File: src/rtl/operand_fwd_stage_pkg.sv
`default_nettype none
// ============================================================================
// Module      : operand_fwd_stage_pkg
// Description : Shared forwarding select encodings for the ID/EX operand
//               forwarding stage.
// Revision    : 1.0 - initial release
// ============================================================================
package operand_fwd_stage_pkg;

    // Per-operand source select codes, also exported on fwd_sel_o
    localparam logic [1:0] FWD_RF  = 2'b00;  // register-file read data
    localparam logic [1:0] FWD_WB  = 2'b01;  // MEM/WB write-back data
    localparam logic [1:0] FWD_MEM = 2'b10;  // EX/MEM ALU result

endpackage
`default_nettype wire

File: src/rtl/operand_fwd_stage_fwd_select.sv
`default_nettype none
// ============================================================================
// Module      : fwd_select
// Description : Combinational compare-and-mux for one source operand. Picks
//               register-file, EX/MEM or MEM/WB data and flags a load-use hit.
// Revision    : 1.0 - initial release
// ============================================================================
module fwd_select
    import operand_fwd_stage_pkg::*;
#(
    parameter int DATA_W = 32,
    parameter int REG_AW = 5
) (
    input  logic [REG_AW-1:0] i_addr,
    input  logic [DATA_W-1:0] i_rf_data,
    input  logic              i_exmem_we,
    input  logic [REG_AW-1:0] i_exmem_rd,
    input  logic [DATA_W-1:0] i_exmem_data,
    input  logic              i_exmem_is_load,
    input  logic              i_memwb_we,
    input  logic [REG_AW-1:0] i_memwb_rd,
    input  logic [DATA_W-1:0] i_memwb_data,
    output logic [DATA_W-1:0] o_data,
    output logic [1:0]        o_sel,
    output logic              o_load_hit
);

    logic w_exmem_hit;
    logic w_memwb_hit;

    assign w_exmem_hit = i_exmem_we && (i_exmem_rd == i_addr);
    assign w_memwb_hit = i_memwb_we && (i_memwb_rd == i_addr);

    // Priority select: r0 never forwards, EX/MEM (younger) beats MEM/WB
    always_comb begin
        o_data     = i_rf_data;
        o_sel      = FWD_RF;
        o_load_hit = 1'b0;
        if (i_addr != '0) begin
            if (w_exmem_hit) begin
                // A load in EX/MEM has no data yet; MEM/WB must not be used
                // because it would supply a stale, older value.
                if (i_exmem_is_load) begin
                    o_load_hit = 1'b1;
                end else begin
                    o_data = i_exmem_data;
                    o_sel  = FWD_MEM;
                end
            end else if (w_memwb_hit) begin
                o_data = i_memwb_data;
                o_sel  = FWD_WB;
            end
        end
    end

endmodule
`default_nettype wire

File: src/rtl/operand_fwd_stage.sv
`default_nettype none
// ============================================================================
// Module      : operand_fwd_stage
// Description : ID/EX operand forwarding stage. Selects each source operand
//               from RF / EX/MEM / MEM/WB, raises load-use stalls, registers
//               the operands with stall/flush control and counts hazard
//               stall cycles with a saturating counter.
// Revision    : 1.0 - initial release
// ============================================================================
module operand_fwd_stage
    import operand_fwd_stage_pkg::*;
#(
    parameter int DATA_W  = 32,
    parameter int REG_AW  = 5,
    parameter int NUM_OPS = 2,
    parameter int CNT_W   = 16
) (
    input  logic                        clk_i,
    input  logic                        rst_i,
    input  logic                        valid_i,
    input  logic [NUM_OPS*REG_AW-1:0]   rs_addr_i,
    input  logic [NUM_OPS*DATA_W-1:0]   rs_data_i,
    input  logic                        exmem_we_i,
    input  logic [REG_AW-1:0]           exmem_rd_i,
    input  logic [DATA_W-1:0]           exmem_data_i,
    input  logic                        exmem_is_load_i,
    input  logic                        memwb_we_i,
    input  logic [REG_AW-1:0]           memwb_rd_i,
    input  logic [DATA_W-1:0]           memwb_data_i,
    input  logic                        stall_i,
    input  logic                        flush_i,
    output logic                        valid_o,
    output logic [NUM_OPS*DATA_W-1:0]   op_data_o,
    output logic [NUM_OPS*2-1:0]        fwd_sel_o,
    output logic                        hazard_stall_o,
    output logic [CNT_W-1:0]            hazard_cnt_o
);

    localparam logic [CNT_W-1:0] c_cnt_max = '1;
    localparam logic [CNT_W-1:0] c_cnt_one = {{(CNT_W-1){1'b0}}, 1'b1};

    logic [NUM_OPS*DATA_W-1:0] w_sel_data;
    logic [NUM_OPS*2-1:0]      w_sel_code;
    logic [NUM_OPS-1:0]        w_load_hit;

    logic                      r_valid;
    logic [NUM_OPS*DATA_W-1:0] r_op_data;
    logic [NUM_OPS*2-1:0]      r_fwd_sel;
    logic [CNT_W-1:0]          r_hazard_cnt;

    generate
        for (genvar k = 0; k < NUM_OPS; k++) begin : g_op
            fwd_select #(
                .DATA_W (DATA_W),
                .REG_AW (REG_AW)
            ) u_fwd_select (
                .i_addr          (rs_addr_i[k*REG_AW +: REG_AW]),
                .i_rf_data       (rs_data_i[k*DATA_W +: DATA_W]),
                .i_exmem_we      (exmem_we_i),
                .i_exmem_rd      (exmem_rd_i),
                .i_exmem_data    (exmem_data_i),
                .i_exmem_is_load (exmem_is_load_i),
                .i_memwb_we      (memwb_we_i),
                .i_memwb_rd      (memwb_rd_i),
                .i_memwb_data    (memwb_data_i),
                .o_data          (w_sel_data[k*DATA_W +: DATA_W]),
                .o_sel           (w_sel_code[k*2 +: 2]),
                .o_load_hit      (w_load_hit[k])
            );
        end
    endgenerate

    // Zero-latency stall request: any operand waiting on an in-flight load
    assign hazard_stall_o = valid_i && !flush_i && (|w_load_hit);

    // ID/EX pipeline register: flush > stall > hazard bubble > capture
    always_ff @(posedge clk_i or negedge rst_i) begin
        if (!rst_i) begin
            r_valid   <= 1'b0;
            r_op_data <= '0;
            r_fwd_sel <= '0;
        end else if (flush_i) begin
            r_valid   <= 1'b0;
            r_op_data <= '0;
            r_fwd_sel <= {NUM_OPS{FWD_RF}};
        end else if (stall_i) begin
            r_valid   <= r_valid;
        end else if (hazard_stall_o) begin
            // Bubble; the instruction stays upstream and retries next cycle
            r_valid   <= 1'b0;
        end else begin
            r_valid   <= valid_i;
            r_op_data <= w_sel_data;
            r_fwd_sel <= w_sel_code;
        end
    end

    // Saturating count of hazard cycles that actually inserted a bubble
    always_ff @(posedge clk_i or negedge rst_i) begin
        if (!rst_i) begin
            r_hazard_cnt <= '0;
        end else if (hazard_stall_o && !stall_i && (r_hazard_cnt != c_cnt_max)) begin
            r_hazard_cnt <= r_hazard_cnt + c_cnt_one;
        end
    end

    assign valid_o      = r_valid;
    assign op_data_o    = r_op_data;
    assign fwd_sel_o    = r_fwd_sel;
    assign hazard_cnt_o = r_hazard_cnt;

endmodule
`default_nettype wire
File: config.mk
export PLATFORM = ihp-sg13g2
export DESIGN_NAME = operand_fwd_stage
export DESIGN_NICKNAME = d
export VERILOG_FILES = /design/src/rtl/operand_fwd_stage_pkg.sv /design/src/rtl/operand_fwd_stage_fwd_select.sv /design/src/rtl/operand_fwd_stage.sv
export SDC_FILE = /design/constraint.sdc
export NUM_CORES = 1
export LEC_CHECK = 0
export ABC_AREA = 1
export BUFFER_PORTS_ARGS = -buffer_cell sg13g2_buf_4
export CORE_MARGIN = 35
export CORE_UTILIZATION = 41
export CTS_BUF_LIST = sg13g2_buf_4
export CTS_CLUSTER_DIAMETER = 30
export CTS_CLUSTER_SIZE = 6
export DETAILED_ROUTE_END_ITERATION = 10
export PLACE_DENSITY = 0.7
export RECOVER_POWER = 25
export SYNTH_ARGS = -nofsm -noshare
export SYNTH_HDL_FRONTEND = slang
export SYNTH_SLANG_ARGS = --single-unit
File: constraint.sdc
create_clock -name clk_i -period 1.7 [get_ports clk_i]
set_clock_uncertainty 0.15 [all_clocks]
set_input_delay 0.425 -clock clk_i [delete_from_list [all_inputs] [get_ports clk_i]]
set_output_delay 0.425 -clock clk_i [all_outputs]
set_load 0.02 [all_outputs]
Word level (Yosys, flattened, before mapping)
Cells that the tools add are included.

cells by class
  $lt $le $gt $ge = 0
  shift operators = 0
  divide/modulo/power cells = 0
  add/subtract/negate cells = 1
  mux-type cells = 29
  reductions and logical operators = 14
  equality and inequality tests = 7
  bitwise logic cells = 0
  multiply operators = 0

operator list
  kind                                                              number
  32-bit 2-to-1 mux                                                 8
  64-bit 2-to-1 mux                                                 3
  5-bit == test                                                     4
  16-bit by 1-bit adder with 16-bit output (second input constant)  1
  16-bit != test (second input constant)                            1
  4-bit 2-to-1 mux                                                  3
  1-bit 2-to-1 mux                                                  10
  2-bit 2-to-1 mux                                                  5
  5-bit nonzero test                                                2
  1-bit logical AND                                                 8
  1-bit logical NOT                                                 2
  2-bit by 1-bit != test with 1-bit output (second input constant)  1
  2-bit != test (second input constant)                             1
  2-bit AND reduction                                               1
  2-bit OR reduction                                                1

word-level totals
  logic and storage cells = 55
  memories = 0
  bits in read-only memories = 0
  bits in latches = 0
  bits of input ports = 156
  bits in registers = 85
  memory bits (writable) = 0
  output and inout bits = 86

Depth between registers and ports, before layout
Gate-level depths: netlist of the first run.

  depth in word-level cells = 9
  mapped depth = 15
  gate-level depth less buffers = 12

Hierarchy
A second synthesis of the first run with hierarchy kept.

unflattened totals
  cells, all modules = 895
  area total of the unflattened synthesis = 11517.8 µm²

by module, submodules not included
  module             times used  cells each  area an instance (µm²)  seq. area each (µm²)
  operand_fwd_stage  1           419         6894.7                  4164.0
  fwd_select         2           238         2311.5                  0.0

Least setup slack after synthesis of the first run
OpenSTA, ideal clock, no wires.

  path kind = input port to flip-flop
  from = input port exmem_rd_i[0]
  to = register r_op_data[23], in the netlist op_data_o[23]
  slack = -66 ps
  setup time = 128 ps
  data arrival time = 1488 ps
  cell stages on the path = 14
  cells stage by stage = inv_1 -> nor2_1 -> nor4_1 -> nand2_1 -> buf_2 -> nor2_2 -> inv_1 -> a21oi_1 -> nand2_1 -> nand2_1 -> buf_4 -> inv_4 -> buf_2 -> o21ai_1

on the way
  longest elaborated chain between the ends = 8
  elaborated cells on any way between the ends = 17
  classes of those cells = eq/ne: 3; mux: 9; reduce/logical: 5

ends and longest elaborated chain
  item                                  RTL line                            RTL
  start: declaration                    operand_fwd_stage.sv:24             input logic [REG_AW-1:0] exmem_rd_i,
  5-bit == test                         operand_fwd_stage_fwd_select.sv:31  assign w_exmem_hit = i_exmem_we && (i_exmem_rd == i_addr);
  1-bit logical AND                     operand_fwd_stage_fwd_select.sv:31
  1-bit 2-to-1 mux                      operand_fwd_stage_fwd_select.sv:40  if (w_exmem_hit) begin
  1-bit 2-to-1 mux                      operand_fwd_stage_fwd_select.sv:39  if (i_addr != '0) begin
  2-bit OR reduction                    operand_fwd_stage.sv:74             assign hazard_stall_o = valid_i && !flush_i && (|w_load_hit);
  1-bit logical AND                     operand_fwd_stage.sv:74
  2-bit != test (no source line)        --
  2-bit AND reduction (no source line)  --
  end signal: assignment                operand_fwd_stage.sv:93             r_op_data <= w_sel_data;
  end: declaration                      operand_fwd_stage.sv:47             logic [NUM_OPS*DATA_W-1:0] r_op_data;

Parallel ways exist; a longest one is shown, timed or not. The select of a mux whose other input is x is not followed.
A chain may end at the register's enable or synchronous reset.

Worst setup path after layout of the first run
  from = input port rs_addr_i[7]
  to = output port hazard_stall_o

on the way
  longest elaborated chain between the ends = 6
  elaborated cells on any way between the ends = 7
  classes of those cells = eq/ne: 1; mux: 2; reduce/logical: 4

ends and longest elaborated chain
  item                  RTL line                            RTL
  start: declaration    operand_fwd_stage.sv:21             input logic [NUM_OPS*REG_AW-1:0] rs_addr_i,
  5-bit == test         operand_fwd_stage_fwd_select.sv:31
  1-bit logical AND     operand_fwd_stage_fwd_select.sv:31
  1-bit 2-to-1 mux      operand_fwd_stage_fwd_select.sv:40
  1-bit 2-to-1 mux *    operand_fwd_stage_fwd_select.sv:39
  2-bit OR reduction *  operand_fwd_stage.sv:74
  1-bit logical AND *   operand_fwd_stage.sv:74
  end: declaration      operand_fwd_stage.sv:35             output logic hazard_stall_o,

Mark *: on every way between the ends. The rest lies on a longest branch, timed or not.

==> results.json, run 1 <==
{
  "status": "finished, violations left",
  "violations": "max-fanout violations, negative setup slack",
  "route.detailed.drc": 0,
  "ys.flop_type": "dfrbpq_1",
  "first_global_vias": 6542,
  "synth_area_um2": 9850,
  "power.density_nw_per_um2": 305,
  "dieArea_um2": 50600,
  "cts_tree": "built",
  "hp-start": "fwd_sel_o[2]",
  "io_pins": 242,
  "avgRoutedWirePerCell_um": 30.2,
  "postPlaceCellArea_um2": 14800,
  "clkTransAtPathRegs_ns": 0.05,
  "drive_gt1_frac": 0.328,
  "synthCells": 768,
  "setup_violations": 21,
  "peakVddDrop_mv": 4.50,
  "tap_cells": 0,
  "grt_max_degree": 17,
  "synth_nets": 924,
  "clockBufferDepth": 2,
  "ant_nets": 0,
  "arrival_ns": 1.18,
  "synthTopCellsByCount": "139 x inv_1, 139 x o21ai_1, 126 x nand2_1, 85 x dfrbpq_1, 62 x nor2b_1",
  "clockRootBuffer": "buf_4",
  "drtPass1Iterations": 5,
  "timing_worst_setup_path_type": "in -> out",
  "cp_slowest_cell": "nor4_2",
  "postSynthAreaPerCell_um2": 12.8,
  "sw_frac_of_total": 0.207,
  "via_per_inst": 5.48,
  "use_metal2": 0.207,
  "yosysWarningCount": 1,
  "hold_slack_ns": 0.144,
  "power_frac_clock": 0.183,
  "tightest_slew_ns": 0.250,
  "rsz0062_at_grt": "true",
  "p_leak_nw": 629,
  "crit_path_end_kind": "primary output",
  "combPwrFrac": 0.208,
  "yosysUniqueCellTypes": 24,
  "synth-seq-cells": 85,
  "drv_slew": 0,
  "fin_util": 0.667,
  "cp_num_buf_inv": 4,
  "worstPathCellList": "buf_16, xor2_1, nor4_2, nand2_2, nor2_2, inv_2, a21oi_2, nand2_2, inv_2, buf_8",
  "cp-startpoint": "rs_addr_i[7]",
  "fin_crit_sh": 1.03,
  "dp.final_hpwl_um": 29600,
  "slew_headroom": 0.900,
  "grt-busiest-layer": "Metal2",
  "p_sw_w": 0.000985,
  "clock-sinks": 85,
  "total_power_w": 0.00476,
  "drv_cap": 0,
  "tns_ns": -0.180,
  "clkLatencyLatePin_ns": 0.30,
  "drv_fanout": 1,
  "synth_top_area_share": 0.423,
  "die_w_um": 225,
  "port_buffers": 241,
  "cts_max_level": 4,
  "fp.dieH_um": 225,
  "crit_path_start_kind": "primary input",
  "drt_iter0_markers": 351,
  "clock.fmax_mhz": 569,
  "cp.required_ns": 1.12,
  "n_antenna_cell": 0,
  "yosysSeqAreaShare": 0.423,
  "seqPwrFrac": 0.609,
  "cp_top_family": "simple AND/OR/NAND/NOR gates",
  "post_synth_main_area_contributors": "dfrbpq_1 42%, o21ai_1 13%, nand2_1 9.3%",
  "layout_setup_ws_ns": -0.0586,
  "cpPeakStageDelay_ns": 0.13,
  "routabilityCongestion": 0.600,
  "dr_total_vias": 6338,
  "holdCritPathClass": "reg -> reg",
  "design_area_um2": 15600,
  "cp_max_fo": 2,
  "grt_usage": 0.0888,
  "nNetsFinal": 1303,
  "syn_to_final_growth_pct": 58.2,
  "routed_wl_um": 34900,
  "grt_use_metal3": 0.151,
  "core_um2": 23400,
  "numCtsBuffers": 17,
  "reg2reg_from": "hazard_cnt_o[0]",
  "fp-row-count": 40,
  "grt_use_metal4": 0.00253,
  "grt_antenna_before_repair": 0,
  "internal_power_w": 0.00377,
  "grt_pass1_wl_um": 49400,
  "initial_core_util": 0.421,
  "hold_violations": 0,
  "yosysTopAreaCell": "dfrbpq_1",
  "grt.overflow.total": 0,
  "min_period_ns": 1.76
}
## stage by stage
step	setup WS, ns	std cells
after floorplan	-0.00764	768
after global placement	-0.267	1115
after detailed placement	-0.258	1115
after CTS	-0.123	1152
after global routing	-0.124	1156
final	-0.0586	1156
## registers in the layout, summed over array words and instances (netlist names)
register / cells
fwd_sel_o: 4
valid_o: 1
hazard_cnt_o: 16
op_data_o: 64
## cell type report
cell class                 count  area, µm²
multi-input combinational    498       4590
fill                        1178       7790
clock inverter                11       59.9
inverter                     142        820
timing repair buffer         403       5700
clock buffer                  17        247
sequential                    85       4170
## kinds of logic (layout without fill, tap and decap cells)
kind of cell | Yosys count | after routing | synth area share
simple gates | 266 | 266 | 0.220
compound gates | 209 | 209 | 0.199
buf+inv | 185 | 573 | 0.124
flops | 85 | 85 | 0.423
xor+xnor | 23 | 23 | 0.0339
## power groups by stage
stage                     combinational, W  sequential (W)  clock (W)
after floorplan                   0.000275         0.00300          0
after global placement            0.000945         0.00293          0
after detailed placement          0.000951         0.00293          0
after CTS                         0.000960         0.00290   0.000896
after global routing               0.00107         0.00290   0.000965
final                             0.000990         0.00290   0.000871
## worst register-to-register path, stage by stage, from the launching register on
cell and delay, ns:
dfrbpq_1 0.20, nand2_2 0.07, nor3_2 0.12, nand4_1 0.20, nor3_2 0.15, nand3_1 0.14
nor3_2 0.13, nand3_1 0.16, buf_4 0.14, nand2_1 0.05, xnor2_1 0.08
## cells in the final DEF (no fill, tap or decap), types with 2 or more instances in the layout
| cell | n |
|---|---|
| nor2b_1 | 62 |
| nor3_2 | 6 |
| xor2_1 | 9 |
| nand2_1 | 113 |
| buf_8 | 36 |
| a22oi_1 | 33 |
| xnor2_1 | 14 |
| inv_2 | 4 |
| buf_4 | 267 |
| buf_2 | 17 |
| nor2_1 | 27 |
| dfrbpq_1 | 83 |
| nor2_2 | 7 |
| nand2_2 | 19 |
| nand2b_1 | 4 |
| buf_16 | 9 |
| nor4_1 | 3 |
| dfrbpq_2 | 2 |
| o21ai_1 | 139 |
| inv_4 | 5 |
| buf_1 | 91 |
| a21oi_1 | 32 |
| nand3_1 | 22 |
| a21oi_2 | 5 |
| inv_1 | 143 |
## layer usage
| layer | share of wire | up-vias | routed length [µm] |
|---|---|---|---|
| Metal1 | - | 3274 | - |
| Metal3 | 0.47 | 195 | 16300 |
| Metal4 | 0.038 | 2 | 1310 |
| Metal5 | 0.00063 | - | 22 |
| Metal2 | 0.50 | 2867 | 17300 |
## path summary, 6_finish.rpt
kind,to,slack [ns],cells after the start
worst max-delay path,hazard_stall_o,-0.06,10
worst min-delay path,fwd_sel_o[2],0.14,2
worst max register to register,hazard_cnt_o[9],-0.01,10
worst min register to register,fwd_sel_o[2],0.14,2
max in group asynchronous,hazard_cnt_o[3],0.51,3
min in group asynchronous,op_data_o[32],0.33,1
## repair_timing
item / CTS / global route
pin swaps: 2 / 31
hold buffers: 0 / 0
hold endpoints to repair: 0 / 0
gates resized for setup: 9 / 56
cloned: 0 / 0
setup endpoints to repair: 1 / 85
setup buffers: 9 / 11
Note: power is estimated with default switching activity, not from simulation.
==> run 2, diff against run 1 <==
CORE_MARGIN = not set   (was 35)
GPL_TIMING_DRIVEN = 0   (was not set)
SKIP_CTS_REPAIR_TIMING = 1   (was not set)
==> results.json, run 2 (synthesis gave the netlist of run 1 again) <==
{
  "status": "finished, violations left",
  "violations": "max-fanout violations, negative setup slack",
  "clockRootBuffer": "buf_4",
  "p_leak_nw": 600,
  "cts_tree": "built",
  "rsz0062_at_grt": "true",
  "postPlaceCellArea_um2": 13800,
  "via_per_inst": 5.61,
  "cp-startpoint": "rs_addr_i[7]",
  "hold_violations": 0,
  "die_w_um": 190,
  "numCtsBuffers": 17,
  "peakVddDrop_mv": 4.08,
  "reg2reg_slack_ns": -0.13,
  "port_buffers": 240,
  "fp.dieH_um": 190,
  "syn_to_final_growth_pct": 63.2,
  "grt_antenna_before_repair": 0,
  "arrival_ns": 1.31,
  "layout_setup_ws_ns": -0.188,
  "drt_iter0_markers": 473,
  "holdCritPathClass": "in -> reg",
  "worstPathCellList": "buf_16, xor2_1, nor4_2, nand2_2, buf_8, nor2_2, inv_2, a21oi_2, nand2_2, inv_2, buf_8",
  "avgRoutedWirePerCell_um": 28.7,
  "clkLatencyLatePin_ns": 0.31,
  "fin_util": 0.688,
  "power.density_nw_per_um2": 303,
  "fp-row-count": 40,
  "grt.overflow.total": 0,
  "cp_slowest_cell": "nor4_2",
  "cpPeakStageDelay_ns": 0.15,
  "drv_slew": 0,
  "routed_wl_um": 33000,
  "core_um2": 23400,
  "n_antenna_cell": 0,
  "clockBufferDepth": 2,
  "clock.fmax_mhz": 530,
  "drv_cap": 0,
  "cp_max_fo": 4,
  "initial_core_util": 0.421,
  "whs_path_depth": 3,
  "setup_violations": 78,
  "grt_pass1_wl_um": 46300,
  "io_pins": 242,
  "min_period_ns": 1.89,
  "dieArea_um2": 36100,
  "nNetsFinal": 1294,
  "r2r_cells": 12,
  "crit_path_start_kind": "primary input",
  "tap_cells": 0,
  "crit_path_end_kind": "primary output",
  "dp.final_hpwl_um": 26500,
  "fin_crit_sh": 1.11,
  "cts_max_level": 4,
  "slew_headroom": 0.889,
  "timing_worst_setup_path_type": "in -> out",
  "final_cell_mix": "257 x buf_4, 145 x inv_1, 139 x o21ai_1",
  "drv_fanout": 1,
  "tightest_slew_ns": 0.278,
  "clkTransAtPathRegs_ns": 0.05,
  "grt_usage": 0.117,
  "clock-sinks": 85,
  "largest_register_ff_count": 64,
  "grt_max_degree": 17,
  "final_common_cell": "buf_4",
  "route.detailed.drc": 0,
  "dr_total_vias": 6433,
  "rr_endpoint": "hazard_cnt_o[13]",
  "routabilityCongestion": 0.578,
  "design_area_um2": 16100,
  "cp-endpoint": "hazard_stall_o",
  "ant_nets": 0,
  "reg2reg_from": "hazard_cnt_o[1]",
  "first_global_vias": 6355,
  "drive_gt1_frac": 0.346,
  "drtPass1Iterations": 5,
  "cp.required_ns": 1.12
}
run 2: cell count changes in the layout (fill, tap and decap cells not counted), sizes merged:
cell	previous run	this run
buf	420	411
run 2: power by group:
group	internal, W	switching [W]	total (W)
clock	0.000385	0.000497	0.000882
sequential	0.00285	0.0000492	0.00290
combinational	0.000612	0.000479	0.00109
total	0.00385	0.00103	0.00487
run 2: stage by stage:
step           setup slack, ns  cells  power [W]  hold WS, ns  TNS [ns]
2_1_floorplan         -0.00764    768    0.00328        0.176  -0.00770
3_3_place_gp            -0.419   1008    0.00376        0.132    -27.88
3_5_place_dp            -0.888   1066    0.00380        0.133    -61.24
4_1_cts                 -0.563   1094    0.00467        0.122    -34.63
5_1_grt                 -0.267   1147    0.00504       0.0952    -13.49
6_report                -0.188   1147    0.00487        0.145     -9.04
run 2: how the worst min path moves through the flow:
stage	startpoint	end	slack, ns
floorplan	fwd_sel_o[2]	fwd_sel_o[2]	0.18
global placement	fwd_sel_o[2]	fwd_sel_o[2]	0.13
detailed placement	fwd_sel_o[3]	fwd_sel_o[3]	0.13
CTS	stall_i	valid_o	0.12
global route	stall_i	valid_o	0.1
finish	stall_i	valid_o	0.15
run 2: critical path: cells and delay by family:
family	cells	cell delay [ns]
compound gates	1	0.09
xor+xnor	1	0.10
buf+inv	5	0.30
simple gates	4	0.39
run 2: area by class of cell:
type,count,area [µm²]
multi-input cells,498,4660
clock buffers,17,247
fillers,1177,7300
flip-flops and latches,85,4170
clock inverters,11,59.9
plain buffers,43,884
repair buffers,351,5230
inverters,142,813
run 2: per-layer routing:
layer   up-vias  global-route usage  wire, µm
Metal1     3259                   -         -
Metal2     2914               0.267     15700
Metal3      248               0.204     15700
Metal4       12             0.00395      1510
Metal5        -                   0        43
==> run 3, diff against run 2 <==
CORE_UTILIZATION = 28   (was 41)
PLACE_DENSITY = 0.51   (was 0.7)
==> results.json, run 3 (synthesis gave the netlist of run 1 again) <==
{
  "status": "finished, violations left",
  "violations": "max-fanout violations, negative setup slack",
  "design_area_um2": 16000,
  "fin_util": 0.462,
  "clock-sinks": 85,
  "tns_ns": -8.04,
  "hold_violations": 0,
  "final_cell_mix": "268 x buf_4, 147 x inv_1, 139 x o21ai_1",
  "fp.dieH_um": 223,
  "routabilityCongestion": 0.565,
  "io_pins": 242,
  "final_common_cell": "buf_4",
  "routed_wl_um": 36100,
  "crit_path_start_kind": "flip-flop",
  "fp-row-count": 49,
  "tap_cells": 0,
  "drv_slew": 0,
  "tightest_slew_ns": 0.273,
  "holdCritPathClass": "in -> reg",
  "clkLatencyLatePin_ns": 0.30,
  "port_buffers": 240,
  "fin_crit_sh": 1.15,
  "cts_max_level": 4,
  "dr_total_vias": 6167,
  "cts_tree": "built",
  "cp_slowest_cell": "dfrbpq_2",
  "clockBufferDepth": 2,
  "cp_max_fo": 7,
  "grt_antenna_before_repair": 0,
  "nNetsFinal": 1284,
  "drv_cap": 0,
  "grt_max_degree": 17,
  "power.density_nw_per_um2": 307,
  "dr_wl_metal4_um": 1120,
  "cpPeakStageDelay_ns": 0.21,
  "arrival_ns": 1.98,
  "via_per_inst": 5.42,
  "ant_nets": 0,
  "syn_to_final_growth_pct": 62.7,
  "initial_core_util": 0.284,
  "grt_usage": 0.0945,
  "first_global_vias": 6381,
  "clock.fmax_mhz": 512,
  "setup_violations": 79,
  "wl_metal2_um": 18000,
  "route.detailed.drc": 0,
  "crit_path_end_kind": "flip-flop",
  "postPlaceCellArea_um2": 13800,
  "dp.final_hpwl_um": 29400,
  "total_power_w": 0.00492,
  "clkTransAtPathRegs_ns": 0.05,
  "avgRoutedWirePerCell_um": 31.7,
  "die_w_um": 223,
  "worstPathCellList": "nand2_2, nor3_2, nand4_1, buf_2, nor3_2, nand3_1, nor3_2, nand3_1, buf_4, buf_8, nand2_2, xnor2_1",
  "cp_top_family": "simple AND/OR/NAND/NOR gates",
  "min_period_ns": 1.95,
  "clockRootBuffer": "buf_4",
  "slew_headroom": 0.891,
  "numCtsBuffers": 17,
  "n_antenna_cell": 0,
  "cp_num_buf_inv": 3,
  "p_leak_nw": 1290,
  "grt.overflow.total": 0,
  "timing_worst_setup_path_type": "reg -> reg",
  "dr_wl_metal3_um": 16900,
  "cp.required_ns": 1.72,
  "peakVddDrop_mv": 8.56,
  "largest_register_ff_count": 64,
  "drt_iter0_markers": 304,
  "place_worst_setup_slack_ns": -0.908,
  "layout_setup_ws_ns": -0.251,
  "dieArea_um2": 49500,
  "core_um2": 34700,
  "grt_pass1_wl_um": 50200,
  "rsz0062_at_grt": "true",
  "drv_fanout": 1,
  "drtPass1Iterations": 4,
  "cpMostUsedCell": "nor3_2",
  "drive_gt1_frac": 0.339
}
## run 3: cell types whose count changed in the layout (fill, tap and decap cells not counted), sizes merged
cell | before | now
buf | 411 | 401
## run 3: cell type report
class	count	area [µm²]
fillers	2173	18700
repair buffers	342	5350
multi-input cells	498	4570
flip-flops and latches	85	4170
inverters	142	822
plain buffers	42	795
clock buffers	17	247
clock inverters	11	59.9
## run 3: worst paths after layout
| kind | start | slack, ns | end | cells past startpoint |
|---|---|---|---|---|
| max reg2reg | hazard_cnt_o[1] | -0.25 | hazard_cnt_o[0] | 12 |
| max in group asynchronous | rst_i | 0.25 | op_data_o[12] | 4 |
| min reg2reg | op_data_o[40] | 0.15 | op_data_o[40] | 2 |
| max | hazard_cnt_o[1] | -0.25 | hazard_cnt_o[0] | 12 |
| min in group asynchronous | rst_i | 0.44 | valid_o | 2 |
| min | stall_i | 0.14 | valid_o | 3 |
## run 3: per-layer routing
layer | track usage | share of wire
Metal2 | 0.220 | 0.50
Metal3 | 0.161 | 0.47
Metal4 | 0.00293 | 0.031
Metal5 | 0 | 0.0016
## run 3: through the flow
stage               hold WS [ns]  std cells
finish                     0.143       1137
global route               0.105       1137
CTS                        0.118       1094
detailed placement         0.137       1066
global placement           0.132       1008
floorplan                  0.176        768
## run 3: report_power, final
part | total [W] | internal, W | switching [W]
clock | 0.000923 | 0.000386 | 0.000537
combinational | 0.00109 | 0.000618 | 0.000476
sequential | 0.00290 | 0.00285 | 0.0000501
## run 3: worst min-delay path: stages
cell	delay, ns
buf_4	0.06
nand3_1	0.04
o21ai_1	0.04
